File: src/rtl/ssd_scan_ctrl.sv
// Multiplexed seven-segment scanner for the board debug display.
// Picks one source word, shows a page of its nibbles MSD first.
//
// Ports:
//   clock    system clock, rising edge
//   reset    asynchronous active-low reset
//   src_bus  NUM_SRC words of DATA_W bits, word k at [k*DATA_W +: DATA_W]
//   sel      source index (switch, asynchronous)
//   page     nibble-window index (switch, asynchronous)
//   blank_lz leading-zero blanking enable (switch, asynchronous)
//   freeze   hold the displayed value (switch, asynchronous)
//   annode   one-hot digit enables, active-high, bit 0 = least significant
//   cathod   segments {a,b,c,d,e,f,g}, active-low
module ssd_scan_ctrl #(
    parameter int NUM_DIGITS = 4,
    parameter int DATA_W     = 32,
    parameter int NUM_SRC    = 32,
    parameter int SEL_W      = 6,
    parameter int PAGE_W     = 1,
    parameter int DIV        = 200000
) (
    input  logic                      clock,
    input  logic                      reset,
    input  logic [NUM_SRC*DATA_W-1:0] src_bus,
    input  logic [SEL_W-1:0]          sel,
    input  logic [PAGE_W-1:0]         page,
    input  logic                      blank_lz,
    input  logic                      freeze,
    output logic [NUM_DIGITS-1:0]     annode,
    output logic [6:0]                cathod
);

    localparam int WIN_W = 4 * NUM_DIGITS;
    localparam int PW    = $clog2(NUM_DIGITS);
    localparam int CW    = $clog2(DIV);
    localparam int SW    = SEL_W + PAGE_W + 2;

    localparam logic [PW-1:0] P_TOP = PW'(NUM_DIGITS - 1);
    localparam logic [CW-1:0] C_TOP = CW'(DIV - 1);

    logic [SW-1:0]     sw_m;
    logic [SW-1:0]     sw_s;
    logic [SEL_W-1:0]  sel_s;
    logic [PAGE_W-1:0] page_s;
    logic              blz_s;
    logic              frz_s;

    logic [CW-1:0]     cnt;
    logic              tick;
    logic [PW-1:0]     p;
    logic [WIN_W-1:0]  frame_val;
    logic [DATA_W-1:0] word;
    logic [WIN_W-1:0]  window;
    logic [3:0]        nib;
    logic              blank;

    function automatic logic [6:0] hex7(input logic [3:0] n);
        case (n)
            4'h0: hex7 = 7'h01;
            4'h1: hex7 = 7'h4F;
            4'h2: hex7 = 7'h12;
            4'h3: hex7 = 7'h06;
            4'h4: hex7 = 7'h4C;
            4'h5: hex7 = 7'h24;
            4'h6: hex7 = 7'h20;
            4'h7: hex7 = 7'h0F;
            4'h8: hex7 = 7'h00;
            4'h9: hex7 = 7'h04;
            4'hA: hex7 = 7'h08;
            4'hB: hex7 = 7'h60;
            4'hC: hex7 = 7'h31;
            4'hD: hex7 = 7'h42;
            4'hE: hex7 = 7'h30;
            4'hF: hex7 = 7'h38;
        endcase
    endfunction

    // All switch inputs share one two-flop synchroniser.
    always_ff @(posedge clock or negedge reset) begin
        if (!reset) begin
            sw_m <= '0;
            sw_s <= '0;
        end else begin
            sw_m <= {sel, page, blank_lz, freeze};
            sw_s <= sw_m;
        end
    end

    assign {sel_s, page_s, blz_s, frz_s} = sw_s;

    // Out-of-range selects leave the word at zero.
    always_comb begin
        word = '0;
        for (int k = 0; k < NUM_SRC; k++) begin
            if (int'(sel_s) == k) begin
                word = src_bus[k*DATA_W +: DATA_W];
            end
        end
    end

    // Zero-extend so pages past the top of the word read as zero.
    assign window = WIN_W'({{WIN_W{1'b0}}, word} >> (int'(page_s) * WIN_W));

    assign tick  = (cnt == C_TOP);
    assign nib   = frame_val[{p, 2'b00} +: 4];
    assign blank = blz_s && (p != '0) && ((frame_val >> {p, 2'b00}) == '0);

    always_ff @(posedge clock or negedge reset) begin
        if (!reset) begin
            cnt <= '0;
        end else begin
            cnt <= tick ? '0 : cnt + CW'(1);
        end
    end

    // The digit-0 nibble is taken from the old frame_val on the
    // capture tick, so every frame is shown from a single snapshot.
    always_ff @(posedge clock or negedge reset) begin
        if (!reset) begin
            p         <= P_TOP;
            frame_val <= '0;
            annode    <= '0;
            cathod    <= 7'h7F;
        end else if (tick) begin
            annode <= NUM_DIGITS'(1) << p;
            cathod <= blank ? 7'h7F : hex7(nib);
            if (p == '0) begin
                p <= P_TOP;
                if (!frz_s) begin
                    frame_val <= window;
                end
            end else begin
                p <= p - PW'(1);
            end
        end
    end

endmodule

File: config.mk
export PLATFORM = ihp-sg13g2
export DESIGN_NAME = ssd_scan_ctrl
export DESIGN_NICKNAME = d
export VERILOG_FILES = /design/src/rtl/ssd_scan_ctrl.sv
export SDC_FILE = /design/constraint.sdc
export NUM_CORES = 1
export LEC_CHECK = 0
export BUFFER_PORTS_ARGS = -buffer_cell sg13g2_buf_2
export CORE_AREA = 25 25 337 340
export CTS_BUF_LIST = sg13g2_buf_8
export DETAILED_ROUTE_END_ITERATION = 16
export DIE_AREA = 0 0 362 365
export MAX_ROUTING_LAYER = Metal4
export SYNTH_ARGS = -nofsm -noshare
export SYNTH_HDL_FRONTEND = slang
export SYNTH_SLANG_ARGS = --single-unit
export TNS_END_PERCENT = 30
File: constraint.sdc
create_clock -name clock -period 2 [get_ports clock]
set_input_delay 0.1 -clock clock [delete_from_list [all_inputs] [get_ports clock]]
set_output_delay 0.1 -clock clock [all_outputs]
set_load 0.005 [all_outputs]
---- After elaboration in Yosys (flattened, before gate mapping) ----
Memories as Yosys holds them, arrays and structs flattened.
Cells that the tools add are included.
operators by class
  $add $sub $neg .......................... 2
  eq/ne operators ......................... 32
  shift operators ......................... 4
  mux-type cells .......................... 35
  bitwise logic cells ..................... 1
  reduce and logical (&&, ||, !) cells .... 7
operators by type and width
  operator                 number
  $mux W32                 32
  $eq A6 B6 Y1 const B     16
  $eq A6 B5 Y1 const B     8
  $shr A32 B5 Y16          1
  $eq A6 B4 Y1 const B     4
  $add A18 B1 Y18 const B  1
  $eq A18 B18 Y1 const B   1
  $mux W18                 1
  $logic_not A16 Y1        1
  $shiftx A16 B5 Y4        1
  $shr A16 B4 Y16          1
  $eq A6 B3 Y1 const B     2
  $mux W7                  1
  $eq A6 B2 Y1 const B     1
  $logic_not A6 Y1         1
  $shl A1 B2 Y4 const A    1
  $reduce_and A3 Y1        1
  $logic_and A1 B1 Y1      2
  $logic_not A2 Y1         1
  $mux W2                  1
  $reduce_bool A2 Y1       1
  $sub A2 B1 Y2 const B    1
  $not A1 Y1               1
word-level totals
  flip-flop bits (word level) ............. 65
  memory bits (read-only) ................. 112
  input bits .............................. 1035
  output and inout port bits .............. 11
  word-level logic and storage cells ...... 89
  memories ................................ 1
memory list
  memory           words  width  rd ports  clocked after Yosys merged registers in  write ports  RTL line  RTL
  (no name shown)  16     7      1         0                                        0            58        case (n)

---- Depth between registers and ports, before layout ----
Gate-level depths: netlist (run 1).
  word-level depth ........................ 34
  gate-level depth with buffers ........... 11
  depth with buffers taken out ............ 6

---- Worst setup path after synthesis (run 1) ----
No wires, ideal clock.
  kind .................................... reg-to-reg
  from .................................... reg sw_s[8]
  to ...................................... reg frame_val[12]
  setup time .............................. 0.138 ns
  arrival time ............................ 1.203 ns
  data required time ...................... 1.862 ns
  setup slack ............................. 0.659 ns
  stages on the path, launching flop included .. 11
  buffers on the path ..................... 4
  period minus slack after synthesis ...... 1.341 ns
  cell sequence ........................... dfrbpq_1 buf_16 or2_2 buf_16 buf_16 nor3_2 buf_8 a22oi_1 nand4_1 nor4_2 a221oi_1
between the ends
  cells in the longest elaborated chain, start to end .. 34
  elaborated cells between the ends (all ways) .. 65
  classes of those cells .................. eq/ne (31); shift (1); mux (32); reduce/logical (1)
RTL lines
  element                 RTL line  RTL
  from (decl)             42        logic [SW-1:0] sw_s;
  from (signal assigned)  85        sw_s <= sw_m;
  $logic_not A6 Y1        95        if (int'(sel_s) == k) begin
  $mux W32 (31 in a row)  95
  $mux W32 (*)            95
  $shr A32 B5 Y16 (*)     102       assign window = WIN_W'({{WIN_W{1'b0}}, word} >> (int'(page_s) * WIN_W));
  to (signal assigned)    130       frame_val <= window;
  to (decl)               51        logic [WIN_W-1:0] frame_val;
Every way passes the cells marked *; elsewhere a longest branch is shown, timed or not.
A chain may end at the register's enable or synchronous reset.

---- Worst setup path in the final report (run 1) ----
  from .................................... reg sw_s[4]
  to ...................................... reg frame_val[4]
Same word-level chain as after synthesis.

==> results, run 1 <==
- The first global-routing pass estimated 245000 um of wire.
- Counting the fill cells in the layout gives just under 7000.
- Before CTS, the worst setup slack after placement is -201 ps.
- The endpoint identified for the worst register-to-register timing path is frame_val[4].
- After the last flow step, the layout net total stands at 3795.
- Among all cell types in the netlist, the one instantiated most often is sg13g2_a22oi_1.
- In the synthesized netlist, the cells that appear most often are 363 x sg13g2_a22oi_1, 252 x sg13g2_nand4_1, 87 x sg13g2_buf_2, 68 x sg13g2_nand2_1, 65 x sg13g2_dfrbpq_1.
- Total power for the finished layout comes to about 0.0046 W.
- The area of the core is between 90000 and 100000 sq um.
- The iteration-0 DRC count of the detailed router is around 3600.
- The number of buffers created by CTS is 17.
- The area of all sequential standard cells is roughly 3200 sq um.
- The type of element launching the critical path is a flop.
- The critical-path maximum fanout is 8.
- Entering global routing, the biggest net connects 17 pins.
- The number of cells after detailed placement is between 2000 and 3000.
- The type of the tightest min-delay check is input pin to async pin.
- The setup slack of the critical path after layout is -7.37 ps.
- The checks that failed: fanout limit, setup timing.
- The number of global-route vias before repair came to 20282.
- The root buffer cell is sg13g2_buf_8.
- The total congestion overflow after global routing is 0.
- The count of non-filler cells in the finished layout is around 2800.
- The boundary pin count is about 1000.
- The classification of the worst setup path is flop to flop.
- For this design the static power due to leakage is between 4000 and 5000 nW.
- The highest ir drop seen on vdd is approximately 0.0047 V.
- The maximum clock rate is 0.498 GHz.
- For the worst setup path, the data required time is between 2000 and 2500 ps.
- The detailed router placed 21787 vias in this run.
- Measured in cells, the most critical reg-to-reg path has a length of 8.
- The final-report setup violation count is 1.
- The post-detailed-route wirelength per cell is around 72 um.
- Counting every net in the synthesized netlist gives approximately 2500.
- The number of distinct standard cells referenced by the synthesized netlist is 38.
- The cell area after technology mapping is between 15000 and 20000 sq um.
- The number of max-fanout violations in the final report is 1.
- The cell count after synthesis is 1503.
- Of the cells placed in the final design, the portion with a size suffix greater than 1 is between 40 and 50%.
- The post-synthesis cell type with the largest combined area is sg13g2_a22oi_1.
- The count of final max-slew check failures is 0.
- The synthesized area per cell is 12.9 sq um.
- After legalization and detailed placement, the total HPWL measured 180000 um.
- The first-pass iteration count of the detailed router is 5.
- The share of the Yosys chip area taken by registers is 16.5%.
- The total count of hold-check failures in the final report came to 0.
- The ratio of total power to cell area is approximately 150 nW/um^2.
- The CTS H-tree depth is 4.
- In the routed design, unresolved DRC markers number 0.
- In this run the remaining antenna-violating nets after routing total 0.
- Data arrives at the worst endpoint at 2110 ps.
- The flip-flop and latch count after synthesis is 65.
- The minimum clock period is ~2000 ps.
- The area share of the largest cell type after synthesis is 20.4%.
- In the final layout, the multi-input gates occupy around 13000 sq um.
- The clock net sink count is 65.
- The routability-driven placement congestion ratio is a little over 0.9.
- The transition at the pin with the smallest max-transition slack is approximately 750 ps.
- At the end of the flow the core is filled with cells to about a third.
- After synthesis, the cell types taking the most area are sg13g2_a22oi_1 20%, sg13g2_dfrbpq_1 16%, sg13g2_nand4_1 14%, sg13g2_buf_8 5.0%, sg13g2_buf_4 4.7%.
- The leading register cell type out of synthesis is sg13g2_dfrbpq_1.
- In this run the vertical extent of the chip is approximately 370 um.
- During placement, the flow inserted port buffers numbering roughly 1000.
- Relative to the synthesized area, the layout overhead comes to 58.8%.
- The later pin in the worst-skew pair is clocked with a latency of between 200 and 250 ps.
- After clock tree synthesis, the clock-pin slew on the worst setup and hold paths is approximately 40 ps.
- Final hold analysis gives a worst-case slack of ~190 ps.
- Across the run, the number of max-cap violations was 0.
- On the final layout, the worst clock skew is 8.76 ps.
- The number of antenna violations at the first check in global routing was 10.
- The relative max-transition margin is roughly 70%.
- The number of vias per cell is ~8.
- For this run, the number of Yosys warnings is 1.
- The die covers roughly 130000 sq um.
- The startpoint of the most critical register-to-register path is sw_s[4].
- The clock passes through at most 2 buffers.
- The starting density of the core is between 20% and 30%.
- The total global-route track usage is 25.8%.
- The reg-to-reg setup timing slack is -7 ps.
- The row count is 82.
- The post-detailed-routing wire length is 200000 um.
- Setup repair after global routing could not meet its margin everywhere.
- STA classifies the critical path endpoint as a flop.
- The tapcell count is 0.
- The die outline width is 362 um.
- The final critical path takes up 100% of the cycle.
- TritonCTS built the clock tree.
- The flow ran to the end, but the final reports show violations.
## worst max-delay path: stages, from the launching register on
cell             delay (ps)
sg13g2_dfrbpq_2         230
sg13g2_buf_8            100
sg13g2_and2_1           100
sg13g2_buf_2            160
sg13g2_a22oi_1          210
sg13g2_inv_1             90
sg13g2_a221oi_1         620
sg13g2_and4_1           290
sg13g2_a221oi_1          70
## through the flow
step / cell area, sq um / setup TNS (ps)
final: 30700 / -7.37
after global routing: 30700 / -34.4
after CTS: 30300 / -1.26
after detailed placement: 29500 / -1190
after global placement: 29500 / -796
after floorplan: 19300 / 0
## layout by cell type, fill, tap and decap left out, drive strengths merged, types with 9 or more instances in the layout
master       instances
nand2               71
a21oi               33
o21ai               29
nor4                23
dlygate4sd3          9
nor2                48
and4                52
a221oi              24
inv                 40
nor3                53
nand3               59
nand4              252
and2                41
a22oi              363
xnor2               12
antennanp            9
buf               1461
and3                 9
dfrbpq              65
mux2                36
nand2b              48
## cell families after synthesis
family	count (synthesis)	synth area share, %
AOI/OAI and AO/OA	455	25.5
xor gates and xnor gates	20	1.50
buffers and inverters	240	16.0
DFF	65	16.5
muxes	39	3.97
and+or+nand+nor	684	36.6
## state kept, by name, indices dropped and copies added, names as in the netlist
name / cells
cnt: 18
cathod: 7
annode: 4
frame_val: 16
sw_s: 9
sw_m: 9
p: 2
## worst max path at each step
stage | startpoint | end | slack (ps) | cells past startpoint
after floorplan | sw_s[8] | frame_val[12] | 660 | 10
after global placement | sw_s[6] | frame_val[9] | -170 | 7
after detailed placement | sw_s[3] | frame_val[9] | -200 | 9
after CTS | sw_s[3] | frame_val[4] | -1 | 8
after global routing | sw_s[4] | frame_val[13] | -30 | 10
final | sw_s[4] | frame_val[4] | -7 | 8
## routing by layer
layer,wire [um],vias to the layer above,global-route usage (%)
Metal4,21800,0,2.39
Metal3,105000,2310,35.3
Metal2,72500,10843,37.2
Metal5,0,-,-
Metal1,-,8634,-
## power breakdown
group          switching (W)  total [W]  internal, W
registers         0.00000984    0.00175      0.00174
clock network       0.000475    0.00112     0.000641
logic               0.000899    0.00172     0.000818
total                0.00138    0.00459      0.00320
## area by class of cell
| type | instances | area share, % |
|---|---|---|
| Clock inverter | 15 | 0.266 |
| Timing Repair Buffer | 1453 | 44.3 |
| Multi-Input combinational cell | 1198 | 43.1 |
| Clock buffer | 17 | 1.30 |
| Antenna cell | 9 | 0.159 |
| Sequential cell | 65 | 10.4 |
| Inverter | 25 | 0.449 |
## repair_timing
action,in CTS,in global routing
pin swaps,16,30
resized for setup,37,52
endpoints found under the hold margin,9,0
setup buffers,2,11
hold buffers,9,0
setup endpoints to repair,16,16
No activity file was read; power rests on OpenSTA's default activity.
==> run 2, diff against run 1 <==
CORE_AREA = 25 25 329 332   (was 25 25 337 340)
DIE_AREA = 0 0 354 357   (was 0 0 362 365)
clock period = 2.1 ns   (was 2 ns; I/O delays follow)
==> run 2 against run 1 <==
The flow finishes with violations (fanout limit). Wire length decreased by 2.1%. Via count is 2.5% lower. Non-clock buffer count is 15 lower. Critical path depth is 1 higher. Clock skew about the same. First-iteration DRC count is 15% lower. Register-to-register slack improved by 30 ps. Sequential power is 5% lower. Die area is 4.4% lower. Worst hold slack got worse by 33 ps. Combinational power shrank 7%. Worst setup slack better by 25 ps.
==> results, run 2 (same netlist as run 1, synthesis figures left out) <==
- The total global-route track usage was 26.4% (was 25.8%).
- The Metal2 routed wirelength after detailed routing is 74500 um (was 72500 um).
- The fraction of final layout cells with drive strength greater than 1 is 45.7% (was 46.8%).
- The area of the core is 91700 sq um (was 96600 sq um).
- The count of cells along the worst register-to-register path came to 9 (was 8).
- The signal arrival time at the worst endpoint is 2170 ps (was 2110 ps).
- Result of the run: finished with violations (unchanged).
- The total congestion overflow after global routing is 0 (unchanged).
- The tapcell count is 0 (unchanged).
- The critical-path maximum fanout came to 8 (unchanged).
- The first-pass iteration count of the detailed router was 5 (unchanged).
- The post-detailed-routing wire length is 195000 um (was 200000 um).
- The max-cap violation count came to 0 (unchanged).
- The maximum buffer depth of the clock tree is 2 (unchanged).
- The number of antenna violations at the first check in global routing came to 6 (was 10).
- The boundary pin count was 1046 (unchanged).
- The critical path capture point type was a flop (unchanged).
- The number of max-fanout violations in the final report is 1 (unchanged).
- The post-detailed-route wirelength per cell came to 70.7 um (was 71.7 um).
- The number of cells after detailed placement is 2707 (was 2719).
- The iteration-0 DRC count of the detailed router is 3030 (was 3576).
- The clock skew after layout is 8.39 ps (was 8.76 ps).
- The most common cell after layout, fill and taps aside is sg13g2_buf_2 (unchanged).
- The type of the tightest min-delay check is input pin to async pin (unchanged).
- Highest-count cells in the layout ignoring fill and taps: 1131 x sg13g2_buf_2, 363 x sg13g2_a22oi_1, 252 x sg13g2_nand4_1 (was 1126 x sg13g2_buf_2, 363 x sg13g2_a22oi_1, 252 x sg13g2_nand4_1).
- The clock input transition at the sequential cells of the worst setup and hold paths is 30 ps (was 40 ps).
- RSZ-0062 raised after global routing: yes (unchanged).
- The largest net degree at the start of global routing is 17 (unchanged).
- The post-route antenna net violation count is 0 (unchanged).
- The ratio of total power to cell area is 143 nW/um^2 (was 149 nW/um^2).
- The final-report setup violation count is 0 (was 1).
- The estimated wirelength of the detail-placed design came to 177000 um (was 180000 um).
- The count of non-filler cells in the finished layout is 2765 (was 2782).
- The number of flip-flops in the largest register was 18 (unchanged).
- Failing checks: fanout limit (was fanout limit, setup timing).
- The vertical die dimension came to 357 um (was 365 um).
- The number of global-route vias before repair is 20313 (was 20282).
- The accumulated negative setup slack is 0 ps (was -7.37 ps).
- The TritonCTS clock tree is done (unchanged).
- The relative max-transition margin is 80.4% (was 70.0%).
- The maximum clock rate is 0.480 GHz (was 0.498 GHz).
- The root buffer cell is sg13g2_buf_8 (unchanged).
- The final worst-path cycle share is 99.1% (was 100%).
- The starting density of the core came to 21.1% (was 20.0%).
- The count of final max-slew check failures was 0 (unchanged).
- Registers with the highest flip-flop counts: cnt (18), frame_val (16) (unchanged).
- The CTS H-tree depth is 4 (unchanged).
- The final net count is 3780 (was 3795).
- The amount of wire on Metal4 after detailed routing is 16800 um (was 21800 um).
- The die outline width came to 354 um (was 362 um).
- The row count is 80 (was 82).
- The number of vias per cell is 7.68 (was 7.83).
- The die outline area is 126000 sq um (was 132000 sq um).
- The transition at the pin with the smallest max-transition slack was 493 ps (was 753 ps).
- The classification of the worst setup path is flop to flop (unchanged).
- The highest ir drop seen on vdd is 0.00868 V (was 0.00468 V).
- The total count of hold-check failures in the final report was 0 (unchanged).
- The worst-skew pair later-pin latency was 240 ps (about the same).
- The remaining design rule violation count was 0 (unchanged).
- The data required time of the critical path is 2180 ps (was 2100 ps).
- The minimum clock period is 2080 ps (was 2010 ps).
- The clock net sink count is 65 (unchanged).
- The leakage component of the power came to 3960 nW (was 4250 nW).
- The area added between synthesis and finish was 56.8% (was 58.8%).
- The utilization after layout is 33.1% (was 31.8%).
- The port buffer count is 1045 (unchanged).
- The type of element launching the critical path is a flop (unchanged).
- The total number of vias is 21232 (was 21787).
- The routability-driven placement congestion ratio is 0.932 (was 0.936).
- The wire length of the first global-routing pass is 242000 um (was 245000 um).
- The Metal3 wire length came to 104000 um (was 105000 um).
- The largest register by flop count is cnt (unchanged).
- The number of buffers created by CTS is 17 (unchanged).
## run 2: cell count changes in the layout (fill, tap and decap cells not counted), sizes merged
cell       before   now
buf          1461  1446
antennanp       9     7
## run 2: critical path: stages (launching register included)
cell and delay, ps:
sg13g2_dfrbpq_2 240, sg13g2_nand2b_1 200, sg13g2_buf_1 170, sg13g2_nor3_1 70
sg13g2_buf_1 170, sg13g2_nand2_1 70, sg13g2_nand4_1 280, sg13g2_buf_1 170
sg13g2_nor4_1 370, sg13g2_a221oi_1 180
## run 2: metal layers
layer	global-route usage, %	up-vias	share of wire, %
Metal1	-	8593	-
Metal2	38.6	10772	38
Metal3	36.4	1867	53
Metal4	1.64	0	8.6
Metal5	-	-	0
## run 2: cell type report
type | instances | area, sq um
fill | 6523 | 61400
timing repair buffer | 1438 | 13300
multi-input combinational | 1198 | 13200
sequential | 65 | 3190
clock buffer | 17 | 401
inverter | 25 | 138
clock inverter | 15 | 81.6
antenna | 7 | 38.1
## run 2: worst paths after layout
| check | start | to | slack (ps) |
|---|---|---|---|
| worst min-delay path | reset | frame_val[10] | 160 |
| worst max register to register | sw_s[6] | frame_val[7] | 20 |
| max in group asynchronous | reset | frame_val[9] | 1270 |
| worst max-delay path | sw_s[6] | frame_val[7] | 20 |
| worst min register to register | sw_m[2] | sw_s[2] | 200 |
| min in group clock | sw_m[2] | sw_s[2] | 200 |
## run 2: what timing repair did
item	in CTS	in global routing
endpoints found under the setup margin	7	16
hold endpoints to repair	9	0
pin swaps	1	16
gates resized for setup	6	37
setup buffers	0	10
hold buffers	9	0
cloned	0	0
## run 2: power by group
group	internal (W)	switching, W
registers	0.00166	0.0000107
logic	0.000758	0.000843
clock network	0.000611	0.000442
total	0.00303	0.00130
## run 2: stage by stage
stage	total power [W]	worst slack [ps]	instance area [sq um]	hold slack (ps)
after floorplan	0.00214	759	19300	137
after global placement	0.00319	-100	29400	186
after detailed placement	0.00319	-97.0	29400	187
after CTS	0.00424	-41.7	30100	118
after global routing	0.00442	-17.3	30300	128
final	0.00433	18.0	30300	158
==> run 3, diff against run 2 <==
BUFFER_PORTS_ARGS = not set   (was -buffer_cell sg13g2_buf_2)
CTS_BUF_LIST = not set   (was sg13g2_buf_8)
DONT_BUFFER_PORTS = 1   (was not set)
==> run 3 against run 2 <==
The run ends with fanout limit, setup timing unresolved. Clock power increased by 62%. Fmax decreased by 3.1%. Die area unchanged. Sequential share of layout area increased by 4.3 points. Via count decreased by 18%. Total power decreased by 2.7%. Sequential power about the same. Count of clock-buffer cells in the layout unchanged. Global-route usage decreased by 0.88 points. Cell area decreased by 29%. Critical path type unchanged. Largest power group is now clock.
==> results, run 3 (same netlist as run 1, synthesis figures left out) <==
- The worst-skew pair later-pin latency came to 220 ps (was 240 ps).
- The row count came to 80 (unchanged).
- The routability-driven placement congestion ratio is 1.07 (was 0.932).
- The type of the tightest min-delay check is input pin to async pin (unchanged).
- The total number of vias is 17397 (was 21232).
- The fraction of final layout cells with drive strength greater than 1 is 14.2% (was 45.7%).
- Failing checks: fanout limit, setup timing (was fanout limit).
- The die outline width was 354 um (unchanged).
- The max-cap violation count came to 0 (unchanged).
- The reg-to-reg setup timing slack is -50 ps (was 20 ps).
- The total congestion overflow after global routing was 0 (unchanged).
- The die outline area is 126000 sq um (unchanged).
- The number of global-route vias before repair was 15799 (was 20313).
- The maximum clock rate was 0.466 GHz (was 0.480 GHz).
- The estimated wirelength of the detail-placed design is 170000 um (was 177000 um).
- The critical path capture point type is a flop (unchanged).
- RSZ-0062 raised after global routing: yes (unchanged).
- The final net count is 2733 (was 3780).
- The signal arrival time at the worst endpoint is 2230 ps (was 2170 ps).
- The number of cells after detailed placement is 1654 (was 2707).
- The count of cells along the worst register-to-register path was 10 (was 9).
- The worst flop-to-flop path endpoint is frame_val[5] (was frame_val[7]).
- The transition at the pin with the smallest max-transition slack is 537 ps (was 493 ps).
- The post-route antenna net violation count was 0 (unchanged).
- The count of non-filler cells in the finished layout is 1719 (was 2765).
- The number of flip-flops in the largest register is 18 (unchanged).
- The largest register by flop count is cnt (unchanged).
- The setup slack of the critical path after layout is -48.1 ps (was 18.0 ps).
- The data required time of the critical path is 2190 ps (was 2180 ps).
- The first-pass iteration count of the detailed router is 8 (was 5).
- The total global-route track usage is 25.5% (was 26.4%).
- The clock input transition at the sequential cells of the worst setup and hold paths is 20 ps (was 30 ps).
- The TritonCTS clock tree is done (unchanged).
- The remaining design rule violation count is 0 (unchanged).
- The root buffer cell is sg13g2_buf_16 (was sg13g2_buf_8).
- The number of vias per cell is 10.1 (was 7.68).
- The total count of hold-check failures in the final report came to 0 (unchanged).
- The critical-path maximum fanout is 8 (unchanged).
- The leakage component of the power is 4470 nW (was 3960 nW).
- The minimum clock period was 2150 ps (was 2080 ps).
- The boundary pin count is 1046 (unchanged).
- Registers with the highest flip-flop counts: cnt (18), frame_val (16) (unchanged).
- Highest-count cells in the layout ignoring fill and taps: 363 x sg13g2_a22oi_1, 252 x sg13g2_nand4_1, 213 x sg13g2_buf_1 (was 1131 x sg13g2_buf_2, 363 x sg13g2_a22oi_1, 252 x sg13g2_nand4_1).
- The port buffer count is 0 (was 1045).
- Result of the run: finished with violations (unchanged).
- The clock net sink count is 65 (unchanged).
- The worst slack on hold paths came to 10.2 ps (was 158 ps).
- The count of final max-slew check failures is 0 (unchanged).
- The tapcell count is 0 (unchanged).
- The area of the core is 91700 sq um (unchanged).
- The classification of the worst setup path is flop to flop (unchanged).
- The number of antenna violations at the first check in global routing came to 8 (was 6).
- The type of element launching the critical path was a flop (unchanged).
- The number of buffers created by CTS is 17 (unchanged).
- The Metal2 routed wirelength after detailed routing is 71000 um (was 74500 um).
- The vertical die dimension is 357 um (unchanged).
- The most common cell after layout, fill and taps aside was sg13g2_a22oi_1 (was sg13g2_buf_2).
- The amount of wire on Metal4 after detailed routing was 17600 um (was 16800 um).
- The starting density of the core came to 21.1% (unchanged).
- The maximum buffer depth of the clock tree is 2 (unchanged).
- The clock skew after layout was 13.4 ps (was 8.39 ps).
- The post-detailed-route wirelength per cell is 110 um (was 70.7 um).
- The final-layout fill cell count was 6595 (was 6523).
- The highest ir drop seen on vdd is 0.00514 V (was 0.00868 V).
- The relative max-transition margin came to 78.6% (was 80.4%).
- The startpoint of the most critical register-to-register path was sw_s[3] (was sw_s[6]).
- The final-report setup violation count was 2 (was 0).
- The iteration-0 DRC count of the detailed router is 2757 (was 3030).
- The largest net degree at the start of global routing is 66 (was 17).
- The area added between synthesis and finish is 11.1% (was 56.8%).
- The utilization after layout is 23.4% (was 33.1%).
- The number of max-fanout violations in the final report is 1 (unchanged).
- The Metal3 wire length is 99900 um (was 104000 um).
- The post-detailed-routing wire length is 188000 um (was 195000 um).
- The final worst-path cycle share is 102% (was 99.1%).
- The ratio of total power to cell area is 196 nW/um^2 (was 143 nW/um^2).
- The wire length of the first global-routing pass is 227000 um (was 242000 um).
- The CTS H-tree depth is 4 (unchanged).
run 3: cell type report:
class | instances | area (sq um) | share of cell area, %
diodes | 8 | 43.5 | 0.203
clock inverters | 15 | 81.6 | 0.380
inverters | 25 | 142 | 0.659
multi-input cells | 1198 | 13200 | 61.5
repair buffers | 391 | 4050 | 18.8
clock buffers | 17 | 771 | 3.59
flip-flops and latches | 65 | 3190 | 14.9
run 3: worst max-delay path by stage:
stage                  from       endpoint
floorplan           sw_s[8]  frame_val[12]
global placement    sw_s[7]   frame_val[3]
detailed placement  sw_s[7]   frame_val[3]
CTS                 sw_s[3]   frame_val[5]
global route        sw_s[7]   frame_val[5]
finish              sw_s[3]   frame_val[5]
run 3: worst max-delay path, stage by stage (launching register included):
cell             delay [ps]
sg13g2_dfrbpq_2         220
sg13g2_buf_8            100
sg13g2_buf_8             90
sg13g2_buf_8             80
sg13g2_buf_8             80
sg13g2_mux2_1           160
sg13g2_a21o_1           140
sg13g2_a221oi_1         290
sg13g2_nand4_1          310
sg13g2_o21ai_1          380
sg13g2_o21ai_1          140
run 3: routing by layer:
layer,GRT usage (%),vias up,share of wire [%]
Metal1,-,6497,-
Metal2,36.0,8805,38
Metal3,35.1,2095,53
Metal4,3.08,0,9.4
Metal5,-,-,0
run 3: what timing repair did:
action | 4_1_cts | 5_1_grt
pin swaps | 4 | 22
endpoints found under the setup margin | 13 | 15
endpoints found under the hold margin | 9 | 0
gates resized for setup | 11 | 49
gates cloned | 0 | 0
setup buffers | 5 | 11
hold buffers | 9 | 0
run 3: stage by stage:
stage	TNS [ps]	setup WS, ps	power, W	area (sq um)
final	-48.4	-48.1	0.00421	21500
after global routing	-150	-52.1	0.00431	21500
after CTS	-367	-237	0.00416	21200
after detailed placement	-2490	-483	0.00243	20100
after global placement	-2140	-429	0.00242	20100
after floorplan	0	759	0.00214	19300
run 3: where the power goes:
part	internal [W]	switching, W
registers	0.00166	0.0000119
logic	0.000291	0.000522
clock network	0.00119	0.000531
